`src/rtl/output_scheduler_pkg.sv`:
```
// Shared encodings, state type and bit-search helpers for the output scheduler.
// Helpers work on a 16-bit mask; narrower channel masks are zero-extended by callers.
package output_scheduler_pkg;

   localparam int unsigned MAX_CH = 16;

   localparam logic [1:0] MODE_LED_BLINK = 2'b00;
   localparam logic [1:0] MODE_LED_ALL   = 2'b01;
   localparam logic [1:0] MODE_MTX_EXCL  = 2'b10;
   localparam logic [1:0] MODE_MTX_ALL   = 2'b11;

   typedef enum logic [1:0] {IDLE, MATRIX, LEDS} state_e;

   function automatic logic [3:0] lowest_set_bit(input logic [MAX_CH-1:0] mask);
      logic [3:0] idx;
      idx = '0;
      for (int i = MAX_CH - 1; i >= 0; i--) begin
         if (mask[i]) idx = 4'(i);
      end
      return idx;
   endfunction

   // Nearest set bit above col, wrapping; returns col itself for a single-bit mask.
   function automatic logic [3:0] next_set_bit(input logic [MAX_CH-1:0] mask,
                                               input logic [3:0] col);
      logic [3:0] idx;
      logic [3:0] j;
      idx = col;
      for (int i = MAX_CH - 1; i >= 1; i--) begin
         j = col + 4'(i);
         if (mask[j]) idx = j;
      end
      return idx;
   endfunction

endpackage

```
`src/rtl/tick_divider.sv`:
```
// Free-running divider: tick is high for one cycle every DIV cycles; clr restarts the count.
module tick_divider #(
   parameter int unsigned DIV = 1
) (
   input  logic CLK,
   input  logic RST_N,
   input  logic clr,
   output logic tick
);

   localparam int unsigned CW = (DIV > 1) ? $clog2(DIV) : 1;

   logic [CW-1:0] cnt_q, cnt_d;

   assign tick = (cnt_q == CW'(DIV - 1));

   always_comb begin
      cnt_d = cnt_q + 1'b1;
      if (clr || tick) cnt_d = '0;
   end

   always_ff @(posedge CLK or negedge RST_N) begin
      if (!RST_N) cnt_q <= '0;
      else        cnt_q <= cnt_d;
   end

endmodule

```
`src/rtl/output_scheduler.sv`:
```
// Latches a channel mask on LOAD and drives either a round-robin scanned matrix
// or a steady/blinking LED bank; all outputs are registered.
module output_scheduler
   import output_scheduler_pkg::*;
#(
   parameter int unsigned N_CH      = 3,
   parameter int unsigned SCAN_DIV  = 1000,
   parameter int unsigned BLINK_DIV = 25000000
) (
   input  logic            CLK,
   input  logic            RST_N,
   input  logic [1:0]      MODE,
   input  logic [N_CH-1:0] PERM,
   input  logic            LOAD,
   input  logic            CLEAR,
   output logic [N_CH-1:0] MTX_OUT,
   output logic [N_CH-1:0] LEDS_OUT,
   output logic            BUSY,
   output logic            ERR
);

   state_e          state_q, state_d;
   logic [N_CH-1:0] mask_q, mask_d;
   logic [N_CH-1:0] mtx_q, mtx_d;
   logic [N_CH-1:0] leds_q, leds_d;
   logic [3:0]      col_q, col_d;
   logic            steady_q, steady_d;
   logic            phase_q, phase_d;
   logic            err_q, err_d;

   logic            div_clr, scan_tick, blink_tick;
   logic [3:0]      perm_low;
   logic [N_CH-1:0] perm_onehot;
   logic            perm_multi;

   assign div_clr     = LOAD | CLEAR;
   assign perm_low    = lowest_set_bit(MAX_CH'(PERM));
   assign perm_onehot = N_CH'(1) << perm_low;
   assign perm_multi  = |(PERM & (PERM - N_CH'(1)));

   tick_divider #(.DIV(SCAN_DIV)) u_scan_div (
      .CLK   (CLK),
      .RST_N (RST_N),
      .clr   (div_clr),
      .tick  (scan_tick)
   );

   tick_divider #(.DIV(BLINK_DIV)) u_blink_div (
      .CLK   (CLK),
      .RST_N (RST_N),
      .clr   (div_clr),
      .tick  (blink_tick)
   );

   always_comb begin
      state_d  = state_q;
      mask_d   = mask_q;
      mtx_d    = mtx_q;
      leds_d   = leds_q;
      col_d    = col_q;
      steady_d = steady_q;
      phase_d  = phase_q;
      err_d    = 1'b0;
      if (CLEAR) begin
         state_d = IDLE;
         mask_d  = '0;
         mtx_d   = '0;
         leds_d  = '0;
         phase_d = 1'b0;
      end else if (LOAD) begin
         // Every load is a full restart, whether or not we were busy.
         mtx_d    = '0;
         leds_d   = '0;
         col_d    = perm_low;
         steady_d = MODE[0];
         phase_d  = 1'b1;
         if (PERM == '0) begin
            err_d   = 1'b1;
            state_d = IDLE;
            mask_d  = '0;
         end else if (MODE[1]) begin
            state_d = MATRIX;
            mask_d  = MODE[0] ? PERM : perm_onehot;
            err_d   = (MODE == MODE_MTX_EXCL) && perm_multi;
            mtx_d   = perm_onehot;
         end else begin
            state_d = LEDS;
            mask_d  = PERM;
            leds_d  = PERM;
         end
      end else begin
         unique case (state_q)
            MATRIX: begin
               if (scan_tick) begin
                  col_d = next_set_bit(MAX_CH'(mask_q), col_q);
                  mtx_d = N_CH'(1) << col_d;
               end
            end
            LEDS: begin
               if (!steady_q && blink_tick) begin
                  phase_d = !phase_q;
                  leds_d  = phase_q ? '0 : mask_q;
               end
            end
            default: ;
         endcase
      end
   end

   always_ff @(posedge CLK or negedge RST_N) begin
      if (!RST_N) begin
         state_q  <= IDLE;
         mask_q   <= '0;
         mtx_q    <= '0;
         leds_q   <= '0;
         col_q    <= '0;
         steady_q <= 1'b0;
         phase_q  <= 1'b0;
         err_q    <= 1'b0;
      end else begin
         state_q  <= state_d;
         mask_q   <= mask_d;
         mtx_q    <= mtx_d;
         leds_q   <= leds_d;
         col_q    <= col_d;
         steady_q <= steady_d;
         phase_q  <= phase_d;
         err_q    <= err_d;
      end
   end

   assign MTX_OUT  = mtx_q;
   assign LEDS_OUT = leds_q;
   assign BUSY     = (state_q != IDLE);
   assign ERR      = err_q;

endmodule
```
`config.mk`:
```
export PLATFORM = asap7
export DESIGN_NAME = output_scheduler
export DESIGN_NICKNAME = d
export VERILOG_FILES = /design/src/rtl/output_scheduler_pkg.sv /design/src/rtl/tick_divider.sv /design/src/rtl/output_scheduler.sv
export SDC_FILE = /design/constraint.sdc
export NUM_CORES = 1
export LEC_CHECK = 0
export BUFFER_PORTS_ARGS = -buffer_cell BUFx4_ASAP7_75t_R
export CAP_MARGIN = 20
export CORE_ASPECT_RATIO = 0.6
export CORE_MARGIN = 1.2
export CORE_UTILIZATION = 60
export CORNER = WC
export CTS_BUF_LIST = BUFx8_ASAP7_75t_R
export CTS_CLUSTER_SIZE = 10
export DETAILED_ROUTE_END_ITERATION = 16
export PLACE_DENSITY = 0.8
export SYNTH_ARGS = -nofsm -noshare
export SYNTH_HDL_FRONTEND = slang
export SYNTH_HIERARCHICAL = 1
export SYNTH_MINIMUM_KEEP_SIZE = 0
export SYNTH_SLANG_ARGS = --single-unit
```
`constraint.sdc`:
```
# times in ps, capacitances in fF
create_clock -name CLK -period 780 [get_ports CLK]
set_input_delay 156 -clock CLK [delete_from_list [all_inputs] [get_ports CLK]]
set_output_delay 156 -clock CLK [all_outputs]
set_load 0.5 [all_outputs]
```
==> results.txt, run 1 <==
----------------------------------------------------
[Die]
  Number of core rows ... 26
  Ports placed on the boundary ... 17
  Vertical extent of the die ... 9.83 um
  Placeable Area ... 86.4 um2
  Die ar. ... 145 um2
  Die width ... 14.8 um
  Initial core utilization ... 63.8%

[Synthesis]
  Seq/Total Area, Yosys ... 36.4%
  Cell Area, Synth ... 55.2 um2
  Library cell occupying the most area in the post-synthesis netlist ... DFFASRHQNx1
  FFs w/ async S/R, synth ... 100%
  Largest cells by area after synthesis ... DFFASRHQNx1 (36%), AND3x1 (5.7%), OA211x2 (5.3%)
  Top post-synthesis cells by count ... DFFASRHQNx1 (53), AND3x1 (36), OR3x1 (33)
  Top-count cell post-synth ... DFFASRHQNx1
  Synth warnings ... 34
  Post-synthesis sequential element count ... 53
  Netlist cell types ... 43
  Syn Area/Cell ... 0.138 um2
  Share of the synthesized area in the top cell type ... 36.4%
  Main synth FF type ... DFFASRHQNx1
  Gate Count Post-Synth ... 399

[Setup path]
  Kind of end point of the critical path ... flop
  Kind of critical path ... reg2reg
  Arrival time of data at the critical path endpoint ... 727 ps
  Startpoint class of the critical path ... flop
  Highest fanout seen on the critical path ... 16
  Required time of the critical path ... 826 ps

[STA]
  Setup repair after global routing missed its margin ... false
  Achievable clock frequency ... 1470 MHz
  Relative slew slack ... 41.9%
  Final number of max-transition violations ... 0
  Post-Route Hold Slack ... 104 ps
  Transition time at the pin with the least slew margin ... 186 ps
  Final setup skew ... 4.76 ps
  Minimum setup slack in the final design ... 98.5 ps
  Hold violation total from the final report ... 0
  Final setup vio count ... 0
  Portion of the clock cycle consumed by the worst path in the final layout ... 87.4%
  Time the final worst path needs with I/O delays and setup ... 681 ps
  Summed negative setup slack over all endpoints ... 0 ps

[Place]
  Global placer's final weighted congestion ... 0.671
  Number of port buffers ... 16
  Half-perimeter wire length of the detailed placement result ... 770 um
  Pre-CTS setup slack ... 106 ps
  Dpl cells ... 485
  Placed cell area ... 56.7 um2

[GRT]
  Pin count of the biggest net entering global routing ... 54
  First-pass GRT wire length ... 1.69 mm
  Vias in the first global route ... 3362
  All-Layer GR Usage ... 8.77%
  Overflow after GRT ... 0

[Drt]
  Mean number of vias per cell ... 8.20
  Amount of wire on M3 after detailed routing ... 423 um
  Wire length on M2 ... 440 um
  Vias ... 4045
  Post-detailed-route count of antenna-violating nets ... 0
  DRC ... 0
  Amount of wire on M4 after detailed routing ... 160 um
  Total detailed-routing wirelength ... 1.03 mm
  Uppermost signal routing layer after detailed routing ... M5
  Detailed-router iteration count before antenna repair ... 4
  Average routed wire per standard cell ... 2.10 um
  Starting DRC count in detailed routing ... 179

[Clock tree]
  TritonCTS Buffers ... 5
  CTS sink count ... 53
  Clock tree from TritonCTS ... built
  Clock slew at the register clock pins of the worst setup and hold paths ... 31 ps
  Worst-Skew Late Latency ... 72 ps
  Setup Fix Bufs, Post-CTS ... 0
  Number of buffers added to fix hold violations after cts ... 0
  Resized Gates After CTS ... 0
  H-tree depth ... 2
  Number of buffers between clock root and the deepest sink ... 2
  Cell chosen for the clock root ... BUFx8

[Layout]
  Fillers ... 445
  Area overhead of the layout relative to synthesis ... 4.97%
  Summed area of non-filler cells in the final layout ... 57.9 um2
  Filler-free cell count of the finished design ... 493
  Fraction of final layout cells with drive strength greater than 1 ... 24.0%
  Post-layout net count ... 449
  Ant. Diodes ... 0

[Outcome]
  Outcome ... completed

[Power]
  Maximum ir drop on the vdd rail ... 0.000984 V
  Total power density per cell area ... 1960 nW/um2
  Static Leak ... 601 nW

[Run]
  Count of max-cap constraint violations ... 0

[Hold path]
  Class of the worst hold path ... reg2reg

----------------------------------------------------
[cells in the final DEF, fill, tap and decap left out, types with 3 or more instances in the layout]
master / count
INVx1: 26
AND2x2: 12
TIEHIx1: 53
BUFx8: 5
OA211x2: 25
XOR2x2: 5
OR2x2: 11
BUFx2: 3
AO32x1: 5
NAND3x1: 4
OR4x1: 14
AND3x1: 36
OR3x1: 33
OA21x2: 8
AND4x1: 6
AO21x1: 17
AOI21x1: 8
NOR2x1: 10
OAI21x1: 23
AOI211x1: 5
DFFASRHQNx1: 53
NAND2x1: 25
BUFx4: 16
OR5x1: 11
[registers in the layout, summed over array words and instances, names as in the netlist, 2 cells and up]
name and flops:
u_scan_div/cnt_q 10, u_blink_div/cnt_q 25, MTX_OUT 3, state_q 2, mask_q 3, LEDS_OUT 3
col_q 4
[worst paths after layout]
check	from	endpoint	slack (ps)	cells after the start
max in group asynchronous	RST_N	u_scan_div/cnt_q[1]	612	1
min in group asynchronous	RST_N	u_blink_div/cnt_q[13]	121	1
setup reg to reg	col_q[0]	MTX_OUT[0]	99	9
hold reg to reg	LEDS_OUT[0]	LEDS_OUT[0]	104	2
setup / recovery	col_q[0]	MTX_OUT[0]	99	9
hold / removal	LEDS_OUT[0]	LEDS_OUT[0]	104	2
[worst max-delay path, stage by stage, from the launching register on]
cell and delay, ps:
DFFASRHQNx1 156, BUFx2 89, OR3x1 65, AND3x1 31
OA211x2 48, OA31x2 37, OA211x2 52, OR5x1 93
NAND3x1 35, AO221x2 46
[routing by layer]
| metal | vias to the layer above | track usage (%) |
|---|---|---|
| M1 | 1471 | - |
| M2 | 2215 | 25.3 |
| M3 | 347 | 13.7 |
| M4 | 12 | 3.36 |
| M5 | 0 | 1.03 |
| M6 | 0 | 0 |
| M7 | - | 0 |
[power by group]
part	internal [W]	switching, W	total, W	leakage (nW)
combinational	0.0000123	0.0000175	0.0000302	478
clock	0.0000193	0.0000226	0.0000419	22.2
sequential	0.0000388	0.00000273	0.0000416	100
total	0.0000704	0.0000428	0.000114	601
[area by class of cell]
| class | count | area (um2) | area share, % |
|---|---|---|---|
| Multi-Input combinational cell | 277 | 29.3 | 50.7 |
| Sequential cell | 53 | 20.1 | 34.7 |
| Tie cell | 53 | 2.32 | 4.00 |
| Timing Repair Buffer | 20 | 1.94 | 3.35 |
| Inverter | 30 | 1.52 | 2.62 |
| Tap cell | 52 | 1.52 | 2.62 |
| Clock buffer | 5 | 0.875 | 1.51 |
| Clock inverter | 3 | 0.321 | 0.554 |
[kinds of logic (layout without fill, tap and decap cells)]
group,after synthesis,after routing,share of synthesized area (%)
flip-flops,53,53,36.4
AO/OA/AOI/OAI,103,103,22.8
other,3,53,0.238
AND/OR/NAND/NOR,169,169,28.9
XOR/XNOR,5,5,1.45
buffers and inverters,66,58,10.2
[stage by stage]
step,total power [W],util [%]
after global routing,0.000117,67.0
final,0.000114,67.0
after floorplan,0.0000702,-
after CTS,0.000114,67.0
after detailed placement,0.0000722,65.6
after global placement,0.0000719,65.6
Power figures use the tool's default switching activity.
==> inputs of run 2 (changes only) <==
--- a/config.mk
+++ b/config.mk
@@ -8,7 +8,7 @@
 export BUFFER_PORTS_ARGS = -buffer_cell BUFx4_ASAP7_75t_R
 export CAP_MARGIN = 20
 export CORE_ASPECT_RATIO = 0.6
-export CORE_MARGIN = 1.2
+export CORE_MARGIN = 2
 export CORE_UTILIZATION = 60
 export CORNER = WC
 export CTS_BUF_LIST = BUFx8_ASAP7_75t_R
==> results.txt, run 2 (synthesized netlist as in run 1, its figures left out) <==
----------------------------------------------------
[Setup path]
  Register-to-register setup slack ... 119 ps (+21 ps)
  Critical Path, Cell by Cell ... BUFx3 > NAND2x1 > OR3x1 > AND3x1 > OAI21x1 > OA31x2 > OA211x2 > OR5x1 > NAND3x1 > AO221x2
  Source of the worst register-to-register timing path ... col_q[2]
  Highest fanout seen on the critical path ... 15 (-1)
  Kind of critical path ... reg2reg
  Register-to-Register Path Depth ... 10 (+1)
  Kind of end point of the critical path ... flop
  Required time of the critical path ... 824 ps (-2 ps)
  Arrival time of data at the critical path endpoint ... 704 ps (-23 ps)
  Critical path startpoint ... col_q[2]
  Max stage delay on crit path ... 135 ps (-21 ps)
  CP max-delay cell ... DFFASRHQNx1
  Worst path buffer plus inverter count ... 1 (unchanged)
  Startpoint class of the critical path ... flop
  Family of cells with the greatest summed delay on the critical path ... simple AND/OR/NAND/NOR gates
  R2r endpoint ... MTX_OUT[0]
  Destination of the critical timing path ... MTX_OUT[0]
  Critical path depth ... 10 (+1)

[Place]
  Dpl cells ... 486 (+0.21%)
  Global placer's final weighted congestion ... 0.621 (-7.5%)
  Half-perimeter wire length of the detailed placement result ... 778 um (+0.93%)
  Number of port buffers ... 16 (unchanged)

[Die]
  Ports placed on the boundary ... 17 (unchanged)
  Initial core utilization ... 63.8% (unchanged)
  Placeable Area ... 86.4 um2 (unchanged)
  Die width ... 16.4 um (+11%)
  Vertical extent of the die ... 11.4 um (+16%)
  Die ar. ... 187 um2 (+29%)
  Number of core rows ... 26 (unchanged)

[Drt]
  Detailed-router iteration count before antenna repair ... 4 (unchanged)
  DRC ... 0 (unchanged)
  Average routed wire per standard cell ... 2.12 um (+1.2%)
  Post-detailed-route count of antenna-violating nets ... 0 (unchanged)
  Starting DRC count in detailed routing ... 162 (-9.5%)
  Mean number of vias per cell ... 8.35 (+1.8%)
  Total detailed-routing wirelength ... 1.05 mm (+1.4%)
  Vias ... 4127 (+2.0%)

[GRT]
  All-Layer GR Usage ... 6.61% (-2.2 points)
  M4 Track Usage GR ... 3.16% (-0.20 points)
  Overflow after GRT ... 0 (unchanged)
  Most used routing layer in global routing ... M2
  Pin count of the biggest net entering global routing ... 54 (unchanged)
  First-pass GRT wire length ... 1.66 mm (-1.4%)
  M2 track demand over resource ... 18.7% (-6.6 points)
  Vias in the first global route ... 3285 (-2.3%)
  M3 routing resource usage after global routing ... 9.99% (-3.7 points)

[Clock tree]
  H-tree depth ... 2 (unchanged)
  Clock tree from TritonCTS ... built
  TritonCTS Buffers ... 5 (unchanged)
  Setup Fix Bufs, Post-CTS ... 0 (unchanged)
  Resized Gates After CTS ... 0 (unchanged)
  CTS sink count ... 53 (unchanged)
  Cell chosen for the clock root ... BUFx8
  Number of buffers between clock root and the deepest sink ... 2 (unchanged)
  Number of buffers added to fix hold violations after cts ... 0 (unchanged)
  Clock slew at the register clock pins of the worst setup and hold paths ... 30 ps (about the same)
  Worst-Skew Late Latency ... 73 ps (about the same)

[STA]
  Final setup skew ... 5.06 ps (+0.292 ps)
  Setup repair after global routing missed its margin ... false
  Portion of the clock cycle consumed by the worst path in the final layout ... 84.7% (-2.7 points)
  Final setup vio count ... 0 (unchanged)
  Transition time at the pin with the least slew margin ... 196 ps (+10.4 ps)
  Hold violation total from the final report ... 0 (unchanged)
  Summed negative setup slack over all endpoints ... 0 ps (unchanged)
  Achievable clock frequency ... 1510 MHz (+3.2%)
  Time the final worst path needs with I/O delays and setup ... 661 ps (-21.0 ps)
  Final number of max-transition violations ... 0 (unchanged)
  Post-Route Hold Slack ... 103 ps (-0.179 ps)
  Relative slew slack ... 38.6% (-3.2 points)

[Layout]
  Commonest non-fill, non-tap cells in the layout ... DFFASRHQNx1 (53), TIEHIx1 (53), AND3x1 (36)
  Top reg by flops ... u_blink_div/cnt_q
  Fraction of final layout cells with drive strength greater than 1 ... 24.2% (+0.17 points)
  Largest register FFs ... 25 (unchanged)
  Registers with the most flip-flops ... u_blink_div/cnt_q: 25 flops, u_scan_div/cnt_q: 10 flops, col_q: 4 flops
  Area overhead of the layout relative to synthesis ... 5.47%
  Filler-free cell count of the finished design ... 494 (+0.20%)
  Ant. Diodes ... 0 (unchanged)
  Post-layout net count ... 450 (+0.22%)
  Post-layout utilization of the core ... 67.3% (+0.32 points)

[Hold path]
  Class of the worst hold path ... reg2reg

[Power]
  Post-route total power ... 0.000114 W (+0.41%)
  Static Leak ... 601 nW (+0.14%)
  Maximum ir drop on the vdd rail ... 0.000995 V (+1.1%)
  Total power density per cell area ... 1960 nW/um2 (about the same)

[Run]
  Count of max-cap constraint violations ... 0 (unchanged)

[Outcome]
  Outcome ... completed

----------------------------------------------------
==> run 2: cell count changes in the layout (fill, tap and decap cells not counted) <==
cell,previous run,this run
CKINVDCx6p67,0,1
BUFx2,3,4
INVx6,2,1
INVx5,2,0
INVx4,0,2
==> run 2: cell type report <==
cell class | instances | area [um2]
tie | 53 | 2.32
clock buffer | 5 | 0.875
sequential | 53 | 20.1
inverter | 30 | 1.52
timing repair buffer | 21 | 2.01
multi-input combinational | 277 | 29.3
clock inverter | 3 | 0.525
fill | 466 | 28.2
tap | 52 | 1.52
==> run 2: metrics by stage <==
stage	cell area [um2]	setup slack, ps
global placement	56.8	132
global route	58.2	109
floorplan	57.4	198
detailed placement	56.8	123
CTS	58.2	124
finish	58.2	119
==> run 2: routing by layer <==
metal  wire, um  share of wire [%]
M2          427                 41
M3          426                 41
M4          187                 18
M5            5               0.48
M6            0                  0
M7            0                  0
==> run 2: worst min path at each step <==
stage | startpoint | to | slack [ps] | depth (start not counted)
after floorplan | MTX_OUT[1] | MTX_OUT[1] | 100 | 3
after global placement | LEDS_OUT[1] | LEDS_OUT[1] | 103 | 2
after detailed placement | LEDS_OUT[0] | LEDS_OUT[0] | 102 | 2
after CTS | LEDS_OUT[0] | LEDS_OUT[0] | 103 | 2
after global routing | CLEAR | ERR | 105 | 2
final | LEDS_OUT[0] | LEDS_OUT[0] | 103 | 2
==> run 2: tightest hold or removal path: cells and delay by family, from the launching register on <==
| family | cells | cell delay, ps |
|---|---|---|
| buffers and inverters | 1 | 16 |
| DFF | 1 | 80 |
| AOI/OAI and AO/OA | 1 | 33 |
==> run 2: power breakdown <==
part | total (W) | internal (W) | switching [W]
sequential | 0.0000414 | 0.0000388 | 0.00000255
clock | 0.0000420 | 0.0000192 | 0.0000228
combinational | 0.0000307 | 0.0000124 | 0.0000179
==> inputs of run 3 (changes only) <==
==> constraint.sdc (replaced) <==
# times in ps, capacitances in fF
create_clock -name CLK -period 660 [get_ports CLK]
set_input_delay 132 -clock CLK [delete_from_list [all_inputs] [get_ports CLK]]
set_output_delay 132 -clock CLK [all_outputs]
set_load 0.5 [all_outputs]
==> results.txt, run 3 (synthesized netlist as in run 1, its figures left out) <==
----------------------------------------------------
[GRT]
  Vias in the first global route ... 3339 (+1.6%)
  Pin count of the biggest net entering global routing ... 54 (unchanged)
  All-Layer GR Usage ... 6.63% (+0.016 points)
  Overflow after GRT ... 0 (unchanged)
  First-pass GRT wire length ... 1.66 mm (-0.36%)

[Drt]
  Starting DRC count in detailed routing ... 169 (+4.3%)
  Amount of wire on M3 after detailed routing ... 425 um (-0.23%)
  Detailed-router iteration count before antenna repair ... 4 (unchanged)
  Amount of wire on M4 after detailed routing ... 182 um (-2.7%)
  Mean number of vias per cell ... 8.06 (-3.5%)
  Post-detailed-route count of antenna-violating nets ... 0 (unchanged)
  Average routed wire per standard cell ... 2.07 um (-2.5%)
  Total detailed-routing wirelength ... 1.03 mm (-1.7%)
  Wire length on M2 ... 414 um (-3.0%)
  DRC ... 0 (unchanged)
  Vias ... 4015 (-2.7%)

[STA]
  Transition time at the pin with the least slew margin ... 188 ps (-8.20 ps)
  Hold violation total from the final report ... 0 (unchanged)
  Relative slew slack ... 41.2% (+2.6 points)
  Summed negative setup slack over all endpoints ... 0 ps (unchanged)
  Final setup vio count ... 0 (unchanged)
  Portion of the clock cycle consumed by the worst path in the final layout ... 95.0% (+10 points)
  Final number of max-transition violations ... 0 (unchanged)
  Setup repair after global routing missed its margin ... false
  Final setup skew ... 3.70 ps (-1.36 ps)
  Achievable clock frequency ... 1590 MHz (+5.3%)
  Time the final worst path needs with I/O delays and setup ... 627 ps (-33.4 ps)

[Clock tree]
  Number of buffers between clock root and the deepest sink ... 2 (unchanged)
  Clock tree from TritonCTS ... built
  CTS sink count ... 53 (unchanged)
  Setup Fix Bufs, Post-CTS ... 0 (unchanged)
  Worst-Skew Late Latency ... 70 ps (-2 ps)
  Resized Gates After CTS ... 0 (unchanged)
  Number of buffers added to fix hold violations after cts ... 0 (unchanged)
  Clock slew at the register clock pins of the worst setup and hold paths ... 27 ps (-3 ps)
  Cell chosen for the clock root ... BUFx8
  H-tree depth ... 2 (unchanged)
  TritonCTS Buffers ... 5 (unchanged)

[Setup path]
  Source of the worst register-to-register timing path ... col_q[1]
  Startpoint class of the critical path ... flop
  Kind of end point of the critical path ... flop
  Register-to-register setup slack ... 33 ps (-87 ps)
  Required time of the critical path ... 702 ps (-122 ps)
  Highest fanout seen on the critical path ... 9 (-6)
  Register-to-Register Path Depth ... 10 (unchanged)
  Arrival time of data at the critical path endpoint ... 669 ps (-35 ps)
  R2r endpoint ... MTX_OUT[0]
  Kind of critical path ... reg2reg
  Critical path startpoint ... col_q[1]
  Destination of the critical timing path ... MTX_OUT[0]

[Layout]
  Commonest non-fill, non-tap cells in the layout ... DFFASRHQNx1 (53), TIEHIx1 (53), AND3x1 (36)
  Top reg by flops ... u_blink_div/cnt_q
  Ant. Diodes ... 0 (unchanged)
  Post-layout net count ... 455 (+1.1%)
  Summed area of non-filler cells in the final layout ... 58.4 um2 (+0.33%)
  Fraction of final layout cells with drive strength greater than 1 ... 24.9% (+0.68 points)
  Largest register FFs ... 25 (unchanged)
  Registers with the most flip-flops ... u_blink_div/cnt_q: 25 flops, u_scan_div/cnt_q: 10 flops, col_q: 4 flops
  Area overhead of the layout relative to synthesis ... 5.81%

[Outcome]
  Outcome ... completed

[Die]
  Die ar. ... 187 um2 (unchanged)
  Initial core utilization ... 63.8% (unchanged)
  Ports placed on the boundary ... 17 (unchanged)
  Placeable Area ... 86.4 um2 (unchanged)
  Vertical extent of the die ... 11.4 um (unchanged)
  Die width ... 16.4 um (unchanged)
  Number of core rows ... 26 (unchanged)

[Run]
  Count of max-cap constraint violations ... 0 (unchanged)

[Place]
  Number of port buffers ... 16 (unchanged)
  Half-perimeter wire length of the detailed placement result ... 791 um (+1.7%)
  Placed cell area ... 57.2 um2 (+0.80%)
  Global placer's final weighted congestion ... 0.588 (-5.3%)

[Power]
  Static Leak ... 611 nW (+1.6%)
  Total power density per cell area ... 2290 nW/um2 (+17%)
  Maximum ir drop on the vdd rail ... 0.00109 V (+9.7%)

[Hold path]
  Class of the worst hold path ... in2reg

----------------------------------------------------
run 3: cell count changes in the layout (fill, tap and decap cells not counted), sizes merged:
cell	delta
INV	-1
BUF	+6
CKINVDC	-1
run 3: power breakdown:
part | switching (W) | leakage (nW) | internal (W)
sequential | 0.00000204 | 100 | 0.0000459
clock | 0.0000234 | 21.2 | 0.0000248
combinational | 0.0000219 | 490 | 0.0000152
total | 0.0000473 | 611 | 0.0000859
run 3: cell type report:
cell class              instances  area, um2
inverters                      30       1.52
repair buffers                 26       2.46
fillers                       444       28.1
well taps                      52       1.52
flip-flops and latches         53       20.1
clock inverters                 1     0.0875
clock buffers                   6       1.05
multi-input cells             277       29.3
tie cells                      53       2.32
run 3: worst max-delay path, cell delays in order, from the launching register on:
cell and delay, ps:
DFFASRHQNx1 112, BUFx3 56, AND2x4 38, AO21x2 48
AND3x1 28, OA211x2 49, OA31x2 37, OA211x2 53
OR5x1 93, NAND3x1 36, AO221x2 46
run 3: metal layers:
layer	global-route usage (%)	share of wire [%]	vias up
M7	0	0	-
M6	0	0	0
M5	0.880	0.58	0
M4	2.82	18	8
M3	10.2	41	330
M2	18.9	40	2195
M1	-	-	1482
run 3: how the worst min path moves through the flow:
stage	slack, ps	startpoint	end	cells past startpoint
after floorplan	100	MTX_OUT[1]	MTX_OUT[1]	3
after global placement	103	LEDS_OUT[1]	LEDS_OUT[1]	2
after detailed placement	103	LEDS_OUT[0]	LEDS_OUT[0]	2
after CTS	85	CLEAR	ERR	2
after global routing	85	CLEAR	ERR	2
final	88	CLEAR	ERR	2
run 3: per-stage QoR:
stage	total power, W	hold slack [ps]	setup WS, ps	std cells	utilization, %
after floorplan	0.0000829	100	77.5	449	-
after global placement	0.0000859	103	47.9	491	66.2
after detailed placement	0.0000863	103	40.5	491	66.2
after CTS	0.000134	85.5	37.3	498	67.5
after global routing	0.000139	85.1	22.9	498	67.5
final	0.000134	87.6	32.8	498	67.5
